===== config.mk =====
export PLATFORM = ihp-sg13g2
export DESIGN_NAME = shift_reg_ctrl
export DESIGN_NICKNAME = d
export VERILOG_FILES = /design/src/rtl/shift_reg_ctrl.sv
export SDC_FILE = /design/constraint.sdc
export NUM_CORES = 1
export LEC_CHECK = 0
export ABC_AREA = 1
export ABC_CLOCK_PERIOD_IN_PS = 800
export BUFFER_PORTS_ARGS = -buffer_cell sg13g2_buf_1
export CAP_MARGIN = 20
export CORE_AREA = 30 30 93 96
export CTS_BUF_LIST = sg13g2_buf_8
export DETAILED_ROUTE_END_ITERATION = 10
export DIE_AREA = 0 0 123 126
export PLACE_DENSITY = 0.39
export SLEW_MARGIN = 10
export SYNTH_ARGS = -nofsm -noshare
export SYNTH_HDL_FRONTEND = slang
export SYNTH_SLANG_ARGS = --single-unit

===== constraint.sdc =====
create_clock -name clk -period 0.8 [get_ports clk]
set_input_delay 0 -clock clk [delete_from_list [all_inputs] [get_ports clk]]
set_output_delay 0 -clock clk [all_outputs]
set_load 0.01 [all_outputs]

===== src/rtl/shift_reg_ctrl.sv =====
// Purpose : sequences one external shift register out onto a 74HC595-style serial bus (ser_clk/ser_dat/ser_latch).
// Latency : a frame takes 1 + 2*CLK_DIV*BIT_WIDTH + CLK_DIV cycles from the first LOAD cycle to the done pulse.
// Backpr. : no backpressure; start is sampled only in IDLE, and a start that arrives while busy is dropped, not queued.
//
// Ports:
//   clk, rst            system clock, synchronous active-high reset
//   start               frame request (sampled in IDLE only)
//   auto_refresh        chain the next frame straight after done (no IDLE gap)
//   sr_q0               Q[0] of the controlled shift register
//   sr_shiftn_loadp     1 = load par_in, 0 = shift (only meaningful with sr_step)
//   sr_shift_in         serial fill for the register, tied to 0
//   sr_step             one-cycle update enable for the register
//   ser_clk/ser_dat/ser_latch  board-side serial display bus
//   busy                high from LOAD through the last LATCH cycle
//   done                one-cycle pulse on the final LATCH cycle
module shift_reg_ctrl #(
  parameter int BIT_WIDTH = 8,
  parameter int CLK_DIV   = 2
) (
  input  logic clk,
  input  logic rst,
  input  logic start,
  input  logic auto_refresh,
  input  logic sr_q0,
  output logic sr_shiftn_loadp,
  output logic sr_shift_in,
  output logic sr_step,
  output logic ser_clk,
  output logic ser_dat,
  output logic ser_latch,
  output logic busy,
  output logic done
);

  localparam int BW = $clog2(BIT_WIDTH);
  // A one-cycle divider still needs a 1-bit counter to keep the vector legal.
  localparam int DW = (CLK_DIV > 1) ? $clog2(CLK_DIV) : 1;

  localparam logic [BW-1:0] BIT_MAX = BW'(BIT_WIDTH - 1);
  localparam logic [DW-1:0] DIV_MAX = DW'(CLK_DIV - 1);

  typedef enum logic [2:0] {
    S_IDLE,
    S_LOAD,
    S_LOW,
    S_HIGH,
    S_LATCH
  } state_t;

  state_t          state_q, state_d;
  logic [DW-1:0]   div_q, div_d;
  logic [BW-1:0]   bit_q, bit_d;
  logic            div_last;
  logic            dat_en;

  always_ff @(posedge clk) begin
    if (rst) begin
      state_q <= S_IDLE;
      div_q   <= '0;
      bit_q   <= '0;
    end else begin
      state_q <= state_d;
      div_q   <= div_d;
      bit_q   <= bit_d;
    end
  end

  assign div_last = (div_q == DIV_MAX);

  // Zero-fill keeps a stale bit from reappearing if the register is ever
  // stepped past the frame end.
  assign sr_shift_in = 1'b0;

  // The only combinational path from the register: the bus sees Q[0]
  // directly while a bit is on the wire, so no extra pipeline stage is needed
  // between the shift and the next LOW phase.
  assign ser_dat = dat_en & sr_q0;

  always_comb begin
    state_d         = state_q;
    div_d           = div_q;
    bit_d           = bit_q;
    sr_shiftn_loadp = 1'b0;
    sr_step         = 1'b0;
    ser_clk         = 1'b0;
    ser_latch       = 1'b0;
    busy            = 1'b0;
    done            = 1'b0;
    dat_en          = 1'b0;

    unique case (state_q)
      S_IDLE: begin
        div_d = '0;
        bit_d = '0;
        if (start) begin
          state_d = S_LOAD;
        end
      end

      S_LOAD: begin
        sr_shiftn_loadp = 1'b1;
        sr_step         = 1'b1;
        busy            = 1'b1;
        state_d         = S_LOW;
        div_d           = '0;
        bit_d           = '0;
      end

      S_LOW: begin
        busy   = 1'b1;
        dat_en = 1'b1;
        if (div_last) begin
          state_d = S_HIGH;
          div_d   = '0;
        end else begin
          div_d = div_q + DW'(1);
        end
      end

      S_HIGH: begin
        busy    = 1'b1;
        ser_clk = 1'b1;
        dat_en  = 1'b1;
        if (div_last) begin
          div_d = '0;
          if (bit_q == BIT_MAX) begin
            // Last bit already on the wire: no further shift, go latch.
            state_d = S_LATCH;
            bit_d   = '0;
          end else begin
            // Shift on the final HIGH cycle so ser_dat only changes as
            // ser_clk falls, well after the receiver's rising-edge sample.
            // bit_idx carries across LOW/HIGH; only the divider restarts.
            sr_step = 1'b1;
            bit_d   = bit_q + BW'(1);
            state_d = S_LOW;
          end
        end else begin
          div_d = div_q + DW'(1);
        end
      end

      S_LATCH: begin
        busy      = 1'b1;
        ser_latch = 1'b1;
        if (div_last) begin
          done    = 1'b1;
          div_d   = '0;
          bit_d   = '0;
          state_d = auto_refresh ? S_LOAD : S_IDLE;
        end else begin
          div_d = div_q + DW'(1);
        end
      end

      default: begin
        state_d = S_IDLE;
        div_d   = '0;
        bit_d   = '0;
      end
    endcase
  end

endmodule


==> impl_metrics.ini, run 1 <==
[outcome]
status = complete, but fails checks
violations = setup timing

[route]
avgViaCountPerCell = 4.65
wire_per_inst_microns = 18.5
drc = 0
wirelength_microns = 2000
drt_iter0_drc = 41
drtAntennaViolNets = 0
vias = 502
drtPass1Iterations = 4

[placement]
io_buffers = 11
hpwl_microns = 1620
placed_cell_area_sq_um = 1090
place.gp.congestion = 0.510

[power]
p_leak_nw = 174
power_density_nw_per_um2 = 1610
peakVddDrop_mv = 9.85

[critical_path]
end_kind = flip-flop
worst_ep_arrival_time_ns = 0.86
critPathLaunchType = flip-flop
path_class = reg2reg
crit_path_max_fanout = 4
crit_required_ns = 0.80

[final_layout]
drive_gt1_frac = 0.324
post-route-cell-area_sq_um = 1270
layout.nets = 114
multi_input_area_sq_um = 452
regArea_sq_um = 348
area_delta_synth_final_pct = 53.4
antennaDiodeCount = 0
layout_common_cells = 29 x buf_1, 8 x nand2_2, 8 x nand2_1, 7 x tiehi, 7 x buf_2
final_common_cell = buf_1
n_fill_cell = 289

[sta]
grt_setup_unrepaired = yes
finalCritPeriodShare = 1.07
maxSlewHeadroom = 0.948
timing.final.ws_setup_ns = -0.0590
drv_slew = 0
whs_ns = 0.0934
max_freq_mhz = 1160
drv_fanout = 0
finalHoldViolations = 0
worst_slew_pin_slew_ns = 0.131
fin_crit_ns = 0.859
setup_viol = 6
fin_skew_ns = 0.000311

[floorplanning]
initial_core_util = 0.207
io_pins = 13
num_rows = 17
die_h_microns = 126
fp.dieW_microns = 123
die_area_sq_um = 15500
core_sq_um = 4010
n_tap_cell = 0

[clock_network]
clock_sinks = 7
cts_hold_buf = 0
cts_made_buffers = 3
cts_tree = built
clk_latency_ns = 0.12
clk_pin_slew_ns = 0.02
htreeDepth = 1
ctsRootBufferMaster = buf_8
cts_buffer_depth = 2

[synth]
synth_top_cell_by_area = dfrbpq_1
ys_warn_count = 1
ys_seq_area_frac = 0.414
synth_top_area_frac = 0.414
ys_seq_elements = 7
synthDistinctLibCells = 20
avgSynthCellArea_sq_um = 13.2
syn_area_sq_um = 829
synth_flop_cell = dfrbpq_1
synth_area_leaders = dfrbpq_1 41%, nand2_1 8.8%, nand2_2 7.9%
synthCells = 63

[global_routing]
grt_pass1_vias = 566
antenna_found_initial = 0
gr-total-overflow = 0
grt_first_pass_wirelength_microns = 3280
grt_use_total = 0.0194
grt_max_degree = 6

[flow_run]
drv_cap = 0

[min_path]
hp-class = in2reg
cell families (layout without fill, tap and decap cells):
group	after synthesis	in the layout	synth area share
AO/OA/AOI/OAI	12	12	0.144
buffers and inverters	10	49	0.0788
flip-flops	7	7	0.414
other	2	8	0.0175
AND/OR/NAND/NOR	32	32	0.346
final timing paths:
kind	start	to	slack (ns)	cells past startpoint
worst max-delay path	state_q[2]	bit_q[2]	-0.06	7
worst min-delay path	rst	state_q[1]	0.09	2
worst max register to register	state_q[2]	bit_q[2]	-0.06	7
worst min register to register	bit_q[2]	bit_q[2]	0.28	2
area by class of cell:
type,instances,area share
Clock inverter,1,0.00428
Tie cell,8,0.0456
Timing Repair Buffer,36,0.215
Multi-Input combinational cell,44,0.355
Clock buffer,3,0.0556
Inverter,9,0.0499
Sequential cell,7,0.274
sequential cells by signal (all words and copies together), names as in the netlist:
register and count:
div_last 1, state_q 3, bit_q 3
through the flow:
stage / TNS (ns) / instances / util / setup slack, ns / total power, mW
5_1_grt: -0.882 / 108 / 0.317 / -0.143 / 2.20
2_1_floorplan: -0.00472 / 69 / - / -0.00472 / 1.15
6_report: -0.260 / 108 / 0.317 / -0.0590 / 2.04
3_5_place_dp: -0.205 / 98 / 0.272 / -0.0596 / 1.53
3_3_place_gp: -0.245 / 98 / 0.272 / -0.0682 / 1.54
4_1_cts: -0.291 / 107 / 0.307 / -0.0568 / 2.01
Yosys cell counts (2+ instances only):
master / number
nor2_2: 2
dfrbpq_1: 7
nor3_1: 3
nand3_1: 2
inv_1: 6
nand2_2: 6
nor2_1: 3
a21oi_2: 2
inv_2: 2
o21ai_1: 3
nand2_1: 10
a21oi_1: 7
nor2b_1: 3
report_power, final:
group | switching [mW] | internal (mW)
Combinational | 0.551 | 0.435
Sequential | 0.0581 | 0.607
Clock | 0.112 | 0.279
Total | 0.721 | 1.32
layer usage:
metal / wire length, microns / share of wire / global-route usage / up-vias
Metal2: 1040 / 0.52 / 0.0430 / 211
Metal5: 0 / 0 / 0 / -
Metal1: - / - / - / 289
Metal3: 956 / 0.48 / 0.0353 / 2
Metal4: 8 / 0.0040 / 0 / 0
critical path, cell delays in order (launching register included):
cell and delay, ns:
dfrbpq_2 0.20, inv_4 0.03, nand2_2 0.09, nor2_2 0.10
nand2_2 0.07, buf_1 0.08, a21oi_2 0.06, nor2b_1 0.10
timing repair:
item | CTS | global route
endpoints found under the hold margin | 0 | 0
pin swaps | 6 | 9
setup buffers | 5 | 2
endpoints found under the setup margin | 9 | 11
resized for setup | 8 | 10
Note: power is estimated with default switching activity, not from simulation.
==> run 2, diff against run 1 <==
- ABC_AREA: 1 -> unset
- PLACE_DENSITY: 0.39 -> unset
==> run 2 against run 1 <==
Net effect: the flow still finishes with violations (setup timing); wire length shrank 18%; final area is 17% lower; total power fell by 52%; synthesized area fell by 3.9%; count of clock-buffer cells in the layout is the same; final cell count is 25% lower; combinational power is 90% lower; worst hold slack worse by 0.080 ns; setup slack better by 0.051 ns; sequential share of layout area rose by 5.3 points; clock skew hardly changed.
==> impl_metrics.ini, run 2 <==
[route]
drtAntennaViolNets = 0
vias = 409
avgViaCountPerCell = 5.05
drt_iter0_drc = 28
wirelength_microns = 1640
drc = 0
drtPass1Iterations = 2
wire_per_inst_microns = 20.3

[synth]
synth-simple-area-share = 0.337
synth_top_area_frac = 0.431
ys_seq_elements = 7
synth_xor_area_frac = 0.0364
ys_warn_count = 1
syn_area_sq_um = 797
synth_comb_area_leader = simple AND/OR/NAND/NOR gates
avgSynthCellArea_sq_um = 15.3
muxShareOfSynthArea = 0
synth_top_cell_by_area = dfrbpq_1
synth_area_leaders = dfrbpq_1 43%, and2_1 6.8%, a221oi_1 5.5%
synth_compound_area_frac = 0.125
netlist_top_cells_count = 7 x dfrbpq_1, 6 x and2_1, 4 x nand2b_1
synth_most_common_cell = dfrbpq_1
ys_seq_area_frac = 0.431
synth_flop_cell = dfrbpq_1
synthCells = 52
synthDistinctLibCells = 24

[clock_network]
cts_made_buffers = 3
ctsRootBufferMaster = buf_8
clk_latency_ns = 0.12
cts_buffer_depth = 2
clk_pin_slew_ns = 0.02
cts_hold_buf = 0
htreeDepth = 1
cts_tree = built
clock_sinks = 7

[power]
p_comb_frac = 0.099
switching_power_mw = 0.158
p_total_mw = 0.976
power_frac_clock = 0.390
pwr-share-seq = 0.511
power_density_nw_per_um2 = 919
peakVddDrop_mv = 2.74
p_leak_nw = 187
swShare = 0.162
intPower_mw = 0.817

[final_layout]
final_common_cell = buf_1
antennaDiodeCount = 0
post-route-cell-area_sq_um = 1060
layout.nets = 87
area_delta_synth_final_pct = 33.3
drive_gt1_frac = 0.198
layout_common_cells = 15 x buf_1, 7 x tiehi, 6 x buf_2, 5 x and2_1, 5 x dfrbpq_1

[sta]
fin_skew_ns = 0.000764
whs_ns = 0.0138
grt_setup_unrepaired = yes
timing.final.ws_setup_ns = -0.00833
fin_crit_ns = 0.808
tns_ns = -0.0218
setup_viol = 4
drv_slew = 0
finalCritPeriodShare = 1.01
drv_fanout = 0
worst_slew_pin_slew_ns = 0.148
max_freq_mhz = 1240
maxSlewHeadroom = 0.941
finalHoldViolations = 0

[critical_path]
crit_required_ns = 0.79
critPathLaunchType = flip-flop
crit_path_max_fanout = 4
crit_family = simple AND/OR/NAND/NOR gates
path_cells = nor2b_2 > nand3_1 > or4_1 > o21ai_1
cp_num_buf_inv = 0
path_class = reg2reg
worstSetupStartpoint = state_q[1]
cp_slowest_stage_delay_ns = 0.19
cp_slowest_cell = or4_1
r2r_start = state_q[1]
end_kind = flip-flop
worst_ep_arrival_time_ns = 0.80

[floorplanning]
n_tap_cell = 0
num_rows = 17
initial_core_util = 0.199
die_h_microns = 126
fp.dieW_microns = 123
io_pins = 13
die_area_sq_um = 15500
core_sq_um = 4010

[placement]
placed_cell_area_sq_um = 942
hpwl_microns = 1310
place.gp.congestion = 0.500
io_buffers = 11

[global_routing]
gr-total-overflow = 0
grt_pass1_vias = 442
antenna_found_initial = 0
grt_use_total = 0.0162
grt_first_pass_wirelength_microns = 2710
grt_max_degree = 9

[flow_run]
drv_cap = 0

[min_path]
hp-start = rst
hp-class = in2reg

[outcome]
violations = setup timing
status = complete, but fails checks
run 2: cell families after synthesis:
family / Yosys count
simple gates: 28
compound gates: 9
flops: 7
buf+inv: 4
xor+xnor: 2
other cells: 2
run 2: cell type report:
type | instances | area [sq um]
tie | 8 | 58.1
multi-input combinational | 39 | 406
clock buffer | 3 | 70.8
sequential | 7 | 347
timing repair buffer | 21 | 163
fill | 290 | 2950
inverter | 2 | 10.9
clock inverter | 1 | 5.44
run 2: power groups by stage:
stage | Combinational (mW) | Clock (mW) | Sequential, mW
after floorplan | 0.0523 | 0 | 0.501
final | 0.0966 | 0.380 | 0.499
after global routing | 0.110 | 0.406 | 0.500
after global placement | 0.0873 | 0 | 0.502
after detailed placement | 0.0877 | 0 | 0.502
after CTS | 0.0972 | 0.389 | 0.498
run 2: through the flow:
step           setup WS, ns  instances  utilization
2_1_floorplan       -0.0152         58            -
4_1_cts             -0.0186         81        0.263
3_5_place_dp        -0.0180         74        0.235
5_1_grt              -0.103         81        0.265
3_3_place_gp       -0.00372         74        0.235
6_report           -0.00833         81        0.265
run 2: worst register-to-register path, stage by stage (launching register included):
cell and delay (ns):
dfrbpq_2 0.18, nor2b_2 0.12, nand3_1 0.14, or4_1 0.19
o21ai_1 0.04
run 2: final timing paths:
| kind | end | slack [ns] | depth (start not counted) |
|---|---|---|---|
| max reg2reg | bit_q[2] | -0.008 | 4 |
| min reg2reg | bit_q[2] | 0.32 | 2 |
| min | div_last | 0.01 | 2 |
| max | bit_q[2] | -0.008 | 4 |
run 2: repair_timing:
| action | 4_1_cts | 5_1_grt |
|---|---|---|
| gates resized for setup | 6 | 3 |
| setup buffers | 3 | 0 |
| setup endpoints to repair | 6 | 11 |
| pin swaps | 3 | 2 |
run 2: metal layers:
| metal | global-route usage | vias to the layer above | wire [microns] |
|---|---|---|---|
| Metal5 | 0 | - | 0 |
| Metal4 | 0 | 0 | 11 |
| Metal3 | 0.0299 | 2 | 863 |
| Metal2 | 0.0356 | 169 | 768 |
| Metal1 | - | 238 | - |
==> run 3, diff against run 2 <==
- BUFFER_PORTS_ARGS: -buffer_cell sg13g2_buf_1 -> unset
- DONT_BUFFER_PORTS: unset -> 1
==> run 3 against run 2 <==
Net effect: critical path depth increased by 1; sequential power about the same; global-route usage grew 0.052 points; total power increased by 0.38%; wire length is 11% higher; sequential share of layout area is 0.22 points higher; critical endpoint is now bit_q[0]; largest cell class unchanged; largest power group unchanged; clock power is essentially flat; utilization fell by 0.18 points; the flow still finishes with violations (setup timing); worst hold slack worse by 0.0082 ns; die area unchanged.
==> impl_metrics.ini, run 3 (synthesized netlist as in run 2, its figures left out) <==
[outcome]
status = complete, but fails checks
violations = setup timing

[critical_path]
path_class = reg2reg
crit_required_ns = 0.79
r2r_setup_slack_ns = -0.03
crit_path_max_fanout = 4
end_kind = flip-flop
critPathLaunchType = flip-flop
worst_ep_arrival_time_ns = 0.82

[power]
intPower_mw = 0.817
power_frac_clock = 0.391
power_density_nw_per_um2 = 929
pwr-share-seq = 0.510
switching_power_mw = 0.162
p_total_mw = 0.979
p_comb_frac = 0.099
peakVddDrop_mv = 6.56
p_leak_nw = 188
swShare = 0.165

[clock_network]
clk_pin_slew_ns = 0.02
clock_sinks = 7
cts_tree = built
cts_buffer_depth = 2
ctsRootBufferMaster = buf_8
cts_made_buffers = 3
clk_latency_ns = 0.12
htreeDepth = 1

[route]
avgViaCountPerCell = 5.65
drc = 0
drtPass1Iterations = 4
wire_per_inst_microns = 23.7
drtAntennaViolNets = 0
wirelength_microns = 1830
vias = 435
drt_iter0_drc = 42

[sta]
finalCritPeriodShare = 1.04
worst_slew_pin_slew_ns = 0.167
tns_ns = -0.114
setup_viol = 5
maxSlewHeadroom = 0.933
fin_crit_ns = 0.829
drv_slew = 0
grt_setup_unrepaired = yes
drv_fanout = 0
finalHoldViolations = 0
fin_skew_ns = 0.000312
max_freq_mhz = 1210
timing.final.ws_setup_ns = -0.0291

[floorplanning]
die_h_microns = 126
die_area_sq_um = 15500
io_pins = 13
initial_core_util = 0.199
fp.dieW_microns = 123
n_tap_cell = 0
num_rows = 17
core_sq_um = 4010

[placement]
io_buffers = 0
dp_cells = 65
hpwl_microns = 1330
post-place-ws_ns = -0.0482
place.gp.congestion = 0.498
placed_cell_area_sq_um = 876

[final_layout]
drive_gt1_frac = 0.221
area_delta_synth_final_pct = 32.3
layout_common_cells = 12 x buf_1, 7 x tiehi, 5 x dfrbpq_1, 4 x nand2b_1
n_fill_cell = 287
post-route-cell-area_sq_um = 1050
layout.cells.non_filler = 77
final_common_cell = buf_1
layout.nets = 83
antennaDiodeCount = 0

[global_routing]
grt_first_pass_wirelength_microns = 2690
gr-total-overflow = 0
grt_use_total = 0.0168
antenna_found_initial = 0
grt_pass1_vias = 391
grt_max_degree = 8

[min_path]
hp-class = in2reg

[flow_run]
drv_cap = 0
[run 3: critical path: stages (launching register included)]
cell      delay (ns)
dfrbpq_2        0.19
nor2b_2         0.12
nand3_1         0.14
buf_1           0.11
and2_1          0.08
nor3_2          0.06
[run 3: worst paths after layout]
check,from,endpoint,cells after the start
worst max-delay path,state_q[1],bit_q[0],5
worst max register to register,state_q[1],bit_q[0],5
worst min-delay path,rst,state_q[1],2
worst min register to register,bit_q[2],bit_q[2],2
[run 3: area by class of cell]
cell class,count,area (sq um),share of cell area
Timing Repair Buffer,17,145,0.138
Multi-Input combinational cell,39,417,0.396
Tie cell,8,58.1,0.0551
Clock buffer,3,70.8,0.0671
Clock inverter,1,5.44,0.00516
Sequential cell,7,347,0.329
Inverter,2,10.9,0.0103
[run 3: per-layer routing]
| metal | up-vias | GRT usage | wire [microns] |
|---|---|---|---|
| Metal3 | 12 | 0.0322 | 930 |
| Metal1 | 229 | - | - |
| Metal2 | 194 | 0.0350 | 855 |
| Metal5 | - | 0 | 0 |
| Metal4 | 0 | 0 | 39 |
[run 3: what timing repair did]
item	in CTS	in global routing
setup buffers	3	5
hold endpoints to repair	4	0
endpoints found under the setup margin	5	12
resized for setup	1	8
hold buffers	1	0
pin swaps	4	7
[run 3: power by group through the flow]
stage / Clock (mW) / Sequential, mW / Combinational (mW)
floorplan: 0 / 0.501 / 0.0523
detailed placement: 0 / 0.503 / 0.0710
CTS: 0.392 / 0.498 / 0.0865
finish: 0.383 / 0.500 / 0.0966
global route: 0.408 / 0.501 / 0.108
global placement: 0 / 0.502 / 0.0707
[run 3: through the flow]
| stage | hold WS, ns | util |
|---|---|---|
| finish | 0.00559 | 0.263 |
| global route | 0.00757 | 0.263 |
| CTS | 0.00568 | 0.249 |
| detailed placement | 0.0621 | 0.219 |
| global placement | 0.0622 | 0.219 |
| floorplan | 0.0528 | - |
